===== src/rtl/ps2_pkg.sv =====
// Shared types and constants for the PS/2 receiver.
package ps2_pkg;

  localparam int PS2_FRAME_BITS = 11;  // start + 8 data + parity + stop

  typedef enum logic [1:0] {
    IDLE   = 2'd0,
    DATA   = 2'd1,
    PARITY = 2'd2,
    STOP   = 2'd3
  } state_t;

endpackage


===== src/rtl/ps2_rx_if.sv =====
// Byte delivery, scan-code history and error pulses of the PS/2 receiver.
// Handshake: byte_data is transferred on any clk cycle where byte_valid and byte_ready are both high;
// byte_valid never drops without such a cycle, and byte_data is stable while byte_valid is high.
interface ps2_rx_if #(
  parameter int CODE_BYTES = 2
) ();
  logic [7:0]              byte_data;
  logic                    byte_valid;
  logic                    byte_ready;
  logic [8*CODE_BYTES-1:0] code;
  logic                    frame_err;
  logic                    parity_err;
  logic                    overrun;

  modport master (
    output byte_data, byte_valid, code, frame_err, parity_err, overrun,
    input  byte_ready
  );

  modport slave (
    input  byte_data, byte_valid, code, frame_err, parity_err, overrun,
    output byte_ready
  );
endinterface


===== src/rtl/ps2_line_filter.sv =====
// Synchroniser plus debounce for one PS/2 line; emits the accepted level and a
// one-cycle strobe when the accepted level falls.
module ps2_line_filter #(
  parameter int SYNC_STAGES = 2,
  parameter int FILTER_LEN  = 4
) (
  input  logic clk,
  input  logic rst_n,
  input  logic line,
  output logic level,
  output logic fall
);

  localparam int CW = $clog2(FILTER_LEN + 1);

  logic [SYNC_STAGES-1:0] sync_q;
  logic [CW-1:0]          cnt_q;

  always_ff @(posedge clk) begin
    if (!rst_n) begin
      sync_q <= '1;
      level  <= 1'b1;
      cnt_q  <= '0;
      fall   <= 1'b0;
    end else begin
      sync_q <= {sync_q[SYNC_STAGES-2:0], line};
      fall   <= 1'b0;
      // Count consecutive samples disagreeing with the accepted level.
      if (sync_q[SYNC_STAGES-1] == level) begin
        cnt_q <= '0;
      end else if (cnt_q == CW'(FILTER_LEN - 1)) begin
        level <= sync_q[SYNC_STAGES-1];
        cnt_q <= '0;
        fall  <= level;
      end else begin
        cnt_q <= cnt_q + CW'(1);
      end
    end
  end

endmodule


===== src/rtl/ps2_rx.sv =====
// PS/2 device-to-host receiver running entirely on clk: frame FSM, timeout,
// valid/ready byte delivery and a multi-byte scan-code history.
module ps2_rx
  import ps2_pkg::*;
#(
  parameter int SYNC_STAGES = 2,
  parameter int FILTER_LEN  = 4,
  parameter int TIMEOUT_CYC = 100000,
  parameter int CODE_BYTES  = 2
) (
  input  logic   clk,
  input  logic   rst_n,
  input  logic   ps2_clk,
  input  logic   ps2_data,
  ps2_rx_if.master bus,
  output state_t dbg_state,
  output logic   dbg_clk_level
);

  localparam int W         = 8 * CODE_BYTES;
  localparam int TW        = $clog2(TIMEOUT_CYC);
  localparam int DATA_BITS = PS2_FRAME_BITS - 3;

  logic                   strobe;
  logic [SYNC_STAGES-1:0] data_sync_q;
  logic                   data_s;

  state_t    state_q, state_d;
  logic [2:0] bit_cnt_q, bit_cnt_d;
  logic [7:0] shift_q, shift_d;
  logic       parity_q, parity_d;
  logic [TW-1:0] tmo_q, tmo_d;
  logic       good, ferr, perr;

  logic [7:0] byte_data_q;
  logic       byte_valid_q;
  logic [W-1:0] code_q;
  logic       frame_err_q, parity_err_q, overrun_q;

  ps2_line_filter #(
    .SYNC_STAGES(SYNC_STAGES),
    .FILTER_LEN (FILTER_LEN)
  ) u_clk_filter (
    .clk  (clk),
    .rst_n(rst_n),
    .line (ps2_clk),
    .level(dbg_clk_level),
    .fall (strobe)
  );

  // Data is stable long before the clock falls, so it needs no debounce.
  always_ff @(posedge clk) begin
    if (!rst_n) data_sync_q <= '1;
    else        data_sync_q <= {data_sync_q[SYNC_STAGES-2:0], ps2_data};
  end
  assign data_s = data_sync_q[SYNC_STAGES-1];

  always_ff @(posedge clk) begin
    if (!rst_n) begin
      state_q   <= IDLE;
      bit_cnt_q <= '0;
      shift_q   <= '0;
      parity_q  <= 1'b0;
      tmo_q     <= '0;
    end else begin
      state_q   <= state_d;
      bit_cnt_q <= bit_cnt_d;
      shift_q   <= shift_d;
      parity_q  <= parity_d;
      tmo_q     <= tmo_d;
    end
  end

  always_comb begin
    state_d   = state_q;
    bit_cnt_d = bit_cnt_q;
    shift_d   = shift_q;
    parity_d  = parity_q;
    tmo_d     = '0;
    good      = 1'b0;
    ferr      = 1'b0;
    perr      = 1'b0;
    case (state_q)
      IDLE: if (strobe && !data_s) begin
        state_d   = DATA;
        bit_cnt_d = '0;
      end
      DATA: if (strobe) begin
        shift_d   = {data_s, shift_q[7:1]};
        bit_cnt_d = bit_cnt_q + 3'd1;
        if (bit_cnt_q == 3'(DATA_BITS - 1)) state_d = PARITY;
      end
      PARITY: if (strobe) begin
        parity_d = data_s;
        state_d  = STOP;
      end
      STOP: if (strobe) begin
        state_d = IDLE;
        if (!data_s)                 ferr = 1'b1;
        else if (^{shift_q, parity_q}) good = 1'b1;
        else                         perr = 1'b1;
      end
      default: state_d = IDLE;
    endcase
    // Mid-frame stall watchdog; restarts on every bit strobe.
    if (state_q != IDLE && !strobe) begin
      if (tmo_q == TW'(TIMEOUT_CYC - 1)) begin
        state_d = IDLE;
        ferr    = 1'b1;
      end else begin
        tmo_d = tmo_q + TW'(1);
      end
    end
  end

  always_ff @(posedge clk) begin
    if (!rst_n) begin
      byte_data_q  <= '0;
      byte_valid_q <= 1'b0;
      code_q       <= '0;
      frame_err_q  <= 1'b0;
      parity_err_q <= 1'b0;
      overrun_q    <= 1'b0;
    end else begin
      frame_err_q  <= ferr;
      parity_err_q <= perr;
      overrun_q    <= 1'b0;
      if (good) begin
        code_q <= (code_q << 8) | W'(shift_q);
        if (!byte_valid_q || bus.byte_ready) begin
          byte_data_q  <= shift_q;
          byte_valid_q <= 1'b1;
        end else begin
          overrun_q <= 1'b1;
        end
      end else if (byte_valid_q && bus.byte_ready) begin
        byte_valid_q <= 1'b0;
      end
    end
  end

  assign bus.byte_data  = byte_data_q;
  assign bus.byte_valid = byte_valid_q;
  assign bus.code       = code_q;
  assign bus.frame_err  = frame_err_q;
  assign bus.parity_err = parity_err_q;
  assign bus.overrun    = overrun_q;
  assign dbg_state      = state_q;

endmodule

===== src/flat_wrapper.sv =====
// flat-port wrapper written by rule: the top's interface ports become plain ports
module ps2_rx_flat import ps2_pkg::*;
#(
  parameter int SYNC_STAGES = 2,
  parameter int FILTER_LEN  = 4,
  parameter int TIMEOUT_CYC = 100000,
  parameter int CODE_BYTES  = 2
)
  (clk, rst_n, ps2_clk, ps2_data, dbg_state, dbg_clk_level, bus_byte_data, bus_byte_valid, bus_code, bus_frame_err, bus_parity_err, bus_overrun, bus_byte_ready);
  ps2_rx_if #(.CODE_BYTES(CODE_BYTES)) bus_i ();
  input  logic clk;
  input  logic rst_n;
  input  logic ps2_clk;
  input  logic ps2_data;
  output state_t dbg_state;
  output logic dbg_clk_level;
  output wire logic [$bits(bus_i.byte_data)-1:0] bus_byte_data;
  output wire logic [$bits(bus_i.byte_valid)-1:0] bus_byte_valid;
  output wire logic [$bits(bus_i.code)-1:0] bus_code;
  output wire logic [$bits(bus_i.frame_err)-1:0] bus_frame_err;
  output wire logic [$bits(bus_i.parity_err)-1:0] bus_parity_err;
  output wire logic [$bits(bus_i.overrun)-1:0] bus_overrun;
  input wire logic [$bits(bus_i.byte_ready)-1:0] bus_byte_ready;
  assign bus_byte_data = bus_i.byte_data;
  assign bus_byte_valid = bus_i.byte_valid;
  assign bus_code = bus_i.code;
  assign bus_frame_err = bus_i.frame_err;
  assign bus_parity_err = bus_i.parity_err;
  assign bus_overrun = bus_i.overrun;
  assign bus_i.byte_ready = bus_byte_ready;
  ps2_rx #(.SYNC_STAGES(SYNC_STAGES), .FILTER_LEN(FILTER_LEN), .TIMEOUT_CYC(TIMEOUT_CYC), .CODE_BYTES(CODE_BYTES)) u_core (.clk(clk), .rst_n(rst_n), .ps2_clk(ps2_clk), .ps2_data(ps2_data), .bus(bus_i), .dbg_state(dbg_state), .dbg_clk_level(dbg_clk_level));
endmodule

===== config.mk =====
export PLATFORM = ihp-sg13g2
export DESIGN_NAME = ps2_rx_flat
export DESIGN_NICKNAME = d
export VERILOG_FILES = /design/src/rtl/ps2_pkg.sv /design/src/rtl/ps2_rx_if.sv /design/src/rtl/ps2_line_filter.sv /design/src/rtl/ps2_rx.sv /design/src/flat_wrapper.sv
export SDC_FILE = /design/constraint.sdc
export NUM_CORES = 1
export LEC_CHECK = 0
export ABC_CLOCK_PERIOD_IN_PS = 2350
export BUFFER_PORTS_ARGS = -buffer_cell sg13g2_buf_1
export CORE_UTILIZATION = 37
export CTS_BUF_LIST = sg13g2_buf_16
export CTS_CLUSTER_DIAMETER = 50
export CTS_CLUSTER_SIZE = 5
export DETAILED_ROUTE_END_ITERATION = 6
export PLACE_DENSITY = 0.64
export SLEW_MARGIN = 10
export SYNTH_ARGS = -nofsm -noshare
export SYNTH_HDL_FRONTEND = slang
export SYNTH_HIERARCHICAL = 1
export SYNTH_SLANG_ARGS = --single-unit

===== constraint.sdc =====
create_clock -name clk -period 2.35 [get_ports clk]
set_input_delay 0.1175 -clock clk [delete_from_list [all_inputs] [get_ports clk]]
set_output_delay 0.1175 -clock clk [all_outputs]
set_load 0.05 [all_outputs]

## Word-level counts from Yosys, hierarchy flattened

Index checks and enable logic that the tools add are counted.
Widths: inputs -> output; s select.

| word-level totals | value |
|---|---|
| register bits after elaboration | 68 |
| word-level logic and storage cells | 82 |
| input bits | 5 |
| output and inout port bits | 31 |

| cells by class | value |
|---|---|
| mux-type cells | 25 |
| equal/unequal tests | 10 |
| reduce and logical (&&, ||, !) cells | 23 |
| bitwise gates (word level) | 5 |
| add/subtract/negate cells | 3 |

Operators with widths:

| cell | number |
|---|---|
| $add 17x1->17 const B | 1 |
| $eq 17x17->1 const B | 1 |
| $or 16x8->16 | 1 |
| $mux 1 | 14 |
| $mux 2 | 7 |
| $reduce_and 2->1 | 6 |
| $reduce_or 3->1 | 3 |
| $reduce_xor 9->1 | 1 |
| $pmux 2 s4 | 1 |
| $add 3x1->3 const B | 2 |
| $mux 3 | 2 |
| $pmux 3 s2 | 1 |
| $reduce_bool 2->1 | 3 |
| $eq 2x2->1 const B | 2 |
| $ne 2x2->1 const B | 2 |
| $not 1->1 | 4 |
| $reduce_and 4->1 | 1 |
| $eq 3x2->1 const B | 1 |
| $eq 3x3->1 const B | 1 |
| $logic_and 1x1->1 | 3 |
| $logic_not 1->1 | 3 |
| $reduce_and 3->1 | 1 |
| $eq 2x1->1 const B | 1 |
| $logic_not 2->1 | 1 |
| 3 further kinds | 3 |

## Longest topological paths before layout

| depth | value |
|---|---|
| depth after elaboration | 7 |
| depth in mapped cells | 7 |
| gate-level depth less buffers | 5 |

## Cells and area by module

The synthesis kept the hierarchy.

By module, submodules not included:

| module | cells each | area an instance (µm²) | times used | seq. area each (µm²) |
|---|---|---|---|---|
| ps2_rx | 288 | 5405.0 | 1 | 2988.3 |
| ps2_line_filter | 24 | 509.8 | 1 | 342.9 |

## Least setup slack after synthesis

Ideal clock, no wire load.

| path | value |
|---|---|
| path type | flip-flop to flip-flop |
| start point | register u_core.state_q[1] (netlist: u_core/dbg_state[1]) |
| end point | register u_core.byte_data_q[0] (netlist: u_core/bus.byte_data[0]) |
| required time | 2.228 ns |
| period minus slack after synthesis | 1.248 ns |
| data arrival time | 1.127 ns |
| setup time | 0.122 ns |
| setup slack | 1.102 ns |
| stages on the path, launching flop included | 8 |
| path buffers | 2 |
| path through | dfrbpq_1 buf_2 and4_1 nand2_1 nor2_1 mux2_2 buf_8 mux2_1 |

| between the ends | value |
|---|---|
| cells in the longest elaborated chain, start to end | 3 |

RTL lines:

| what | line | text |
|---|---|---|
| from (decl) | ps2_rx.sv:28 | `state_t state_q, state_d;` |
| from (signal assigned) | ps2_rx.sv:66 | `state_q <= state_d;` |
| $eq 2x2->1 | ps2_rx.sv:83 | `case (state_q)` |
| $mux 1 | ps2_rx.sv:83 |  |
| $reduce_and 2->1 (no line) | -- |  |
| to (signal assigned) | ps2_rx.sv:131 | `byte_data_q <= shift_q;` |
| to (decl) | ps2_rx.sv:35 | `logic [7:0] byte_data_q;` |

No other way between the ends.
A chain may end at the register's enable or synchronous reset.

## Worst setup path after layout

| path | value |
|---|---|
| start point | register u_core.shift_q[7] |
| end point | register u_core.code_q[1] (netlist: u_core/bus.code[1]) |

| between the ends | value |
|---|---|
| cells in the longest elaborated chain, start to end | 5 |

RTL lines:

| what | line | text |
|---|---|---|
| from (decl) | ps2_rx.sv:30 | `logic [7:0] shift_q, shift_d;` |
| from (signal assigned) | ps2_rx.sv:68 | `shift_q <= shift_d;` |
| $reduce_xor 9->1 | ps2_rx.sv:100 | `else if (^{shift_q, parity_q}) good = 1'b1;` |
| $mux 1 | ps2_rx.sv:100 |  |
| $mux 1 | ps2_rx.sv:99 | `if (!data_s) ferr = 1'b1;` |
| $mux 1 | ps2_rx.sv:97 | `STOP: if (strobe) begin` |
| $mux 1 | ps2_rx.sv:83 |  |
| to (signal assigned) | ps2_rx.sv:129 | `code_q <= (code_q << 8) \| W'(shift_q);` |
| to (decl) | ps2_rx.sv:37 | `logic [W-1:0] code_q;` |

No other way between the ends.

==> results.yml <==
global_route:
  grt_pass1_wl_um: 14600
  grt_overflow: 0
  track_usage_pct: 5.08
  antenna_found_initial: 0
  grt_max_degree: 17
  grt_pass1_vias: 2290
final_layout:
  final_nets: 437
  register_area_um2: 3330
  antenna_cells: 0
  area_growth_pct: 25.5
  multi_input_area_um2: 2340
  layout-drive-gt1-share_pct: 4.75
  n_fill_cell: 876
  final_core_util_pct: 47.3
timing:
  fanout_violations: 1
  maxClockFrequency_ghz: 0.711
  finalHoldViolations: 0
  fin_ws_ps: 944
  skew_ps: 5.75
  max_slew_margin_pct: 86.5
  setup_viol: 0
  final.setup.tns_ps: 0
  tightest_slew_ps: 337
  rsz0062_at_grt: "no"
  period_share_pct: 59.8
  drv_slew: 0
  fin_crit_ps: 1410
synth:
  yosysTopAreaCell: "dfrbpq_1"
  synth-seq-cells: 68
  ys_seq_area_share_pct: 56.3
  yosysUniqueCellTypes: 28
  synth.most_common_cell: "dfrbpq_1"
  netlist.area_leader.share_pct: 56.3
  synth.area.top_cells: "dfrbpq_1 (56%), mux2_1 (8.0%), and2_1 (5.4%), xnor2_1 (5.2%), nor2_1 (3.4%)"
  syn_inst: 312
  yosys_warnings: 5
  syn_area_um2: 5910
  syn_area_per_cell_um2: 19.0
  synth_common_cells: "dfrbpq_1 (68), and2_1 (35), nor2_1 (28)"
  ys.flop_type: "dfrbpq_1"
floorplanning:
  top_level_ports: 36
  n_tap_cell: 0
  die_w_um: 161
  start_util_pct: 37.7
  core_region_area_um2: 15700
  die-height_um: 161
  dieArea_um2: 26100
  placementRows: 33
route:
  viasPerCell: 5.15
  drtAntennaViolNets: 0
  drc_errors: 0
  wl_per_cell_um: 20.4
  vias: 2275
  drtIter0Drc: 113
  wl_um: 9020
  drtPass1Iterations: 4
placement:
  gp_congestion: 0.452
  io_buffers: 35
  hpwl_um: 6630
  pre_cts_slack_ps: 940
worst_setup_path:
  cp_max_fo: 8
  cp-end-kind: "flop"
  critPathLaunchType: "flop"
  worst-setup-path-type: "flop to flop"
  crit_arrival_ps: 1500
  required_ps: 2440
power:
  irDropWorstVdd_mv: 13.7
  p_leak_nw: 563
  p_per_area_nw_per_um2: 412
clock_network:
  ctsResizeCount: 0
  cts_tree: "built"
  root_buffer: "buf_16"
  insertion_delay_ps: 210
  numCtsBuffers: 17
  clk_pin_slew_ps: 20
  cts.sinks: 68
  clock_path_buffers: 2
  htreeDepth: 4
  post-cts-setup-buffers: 0
  hold_buffers: 0
status:
  violations: "fanout limit"
  status: "finished, violations left"
run:
  drv_cap: 0
min_path:
  holdCritPathClass: "input port to flop"
==> worst paths after layout <==
check             slack, ps                                startpoint  cells past startpoint                                        to
setup reg to reg        940            u_core/shift_q[7]$_SDFFE_PN0P_                      6           u_core/bus.code[1]$_SDFFE_PN0P_
setup / recovery        940            u_core/shift_q[7]$_SDFFE_PN0P_                      6           u_core/bus.code[1]$_SDFFE_PN0P_
hold / removal           60                                   ps2_clk                      2  u_core/u_clk_filter/sync_q[0]$_SDFF_PN1_
hold reg to reg         270  u_core/u_clk_filter/sync_q[0]$_SDFF_PN1_                      1  u_core/u_clk_filter/sync_q[1]$_SDFF_PN1_
==> critical path: stages (launching register included) <==
cell      delay, ps
dfrbpq_1        210
xnor2_1         120
xnor2_1         120
xnor2_1         230
mux2_2          180
buf_1           220
mux2_1          210
==> cell usage in the layout (no fill, tap or decap), drive strengths merged, types with 4 or more instances in the layout <==
cell,netlist,layout
dfrbpq,68,68
tiehi,2,68
buf,16,68
and2,35,35
mux2,29,29
nor2,28,28
inv,9,21
xnor2,21,21
nand2,19,19
nand3,17,17
a21oi,14,14
nor3,11,11
nand2b,10,10
xor2,5,5
nor4,5,5
or2,4,4
o21ai,4,4
==> stage by stage <==
step | instance area (µm²) | power, mW | cells | hold slack [ps]
final | 7420 | 3.06 | 442 | 62.6
after CTS | 7420 | 3.09 | 442 | 48.9
after global placement | 6590 | 1.60 | 413 | 258
after global routing | 7420 | 3.14 | 442 | 53.3
after detailed placement | 6590 | 1.60 | 413 | 259
after floorplan | 6390 | 1.60 | 378 | 191
==> final cells by class <==
| cell class | count | area share [%] |
|---|---|---|
| clock buffer | 17 | 10.4 |
| multi-input combinational | 217 | 31.6 |
| tie | 68 | 6.65 |
| clock inverter | 12 | 0.880 |
| timing repair buffer | 51 | 4.99 |
| inverter | 9 | 0.660 |
| sequential | 68 | 44.9 |
==> state kept, by name, summed over array words and instances, names as in the netlist <==
register                    cells
u_core/u_clk_filter/sync_q      2
u_core/bus.byte_valid           1
u_core/bus.parity_err           1
u_core/u_clk_filter/level       1
u_core/bus.code                16
u_core/bus.frame_err            1
u_core/bit_cnt_q                3
u_core/shift_q                  8
u_core/dbg_state                2
u_core/u_clk_filter/cnt_q       3
u_core/bus.byte_data            8
u_core/bus.overrun              1
u_core/tmo_q                   17
u_core/u_clk_filter/fall        1
u_core/data_sync_q              2
u_core/parity_q                 1
==> layer usage <==
layer	vias to the layer above	global-route usage [%]	routed length, µm
Metal2	973	13.8	5240
Metal1	1272	-	-
Metal3	30	7.31	3640
Metal5	-	0	0
Metal4	0	0	148
==> cells by family after synthesis <==
| kind of cell | share of synthesized area, % |
|---|---|
| other cells | 0.245 |
| mux | 8.99 |
| flops | 56.3 |
| compound gates | 3.34 |
| buf+inv | 3.83 |
| simple gates | 20.9 |
| xor+xnor | 6.38 |
==> report_power, final <==
group	switching, mW	internal, mW	total (mW)
logic	0.0238	0.00510	0.0289
clock network	0.410	1.06	1.47
registers	0.00123	1.56	1.57
(Power assumes the default switching activity.)
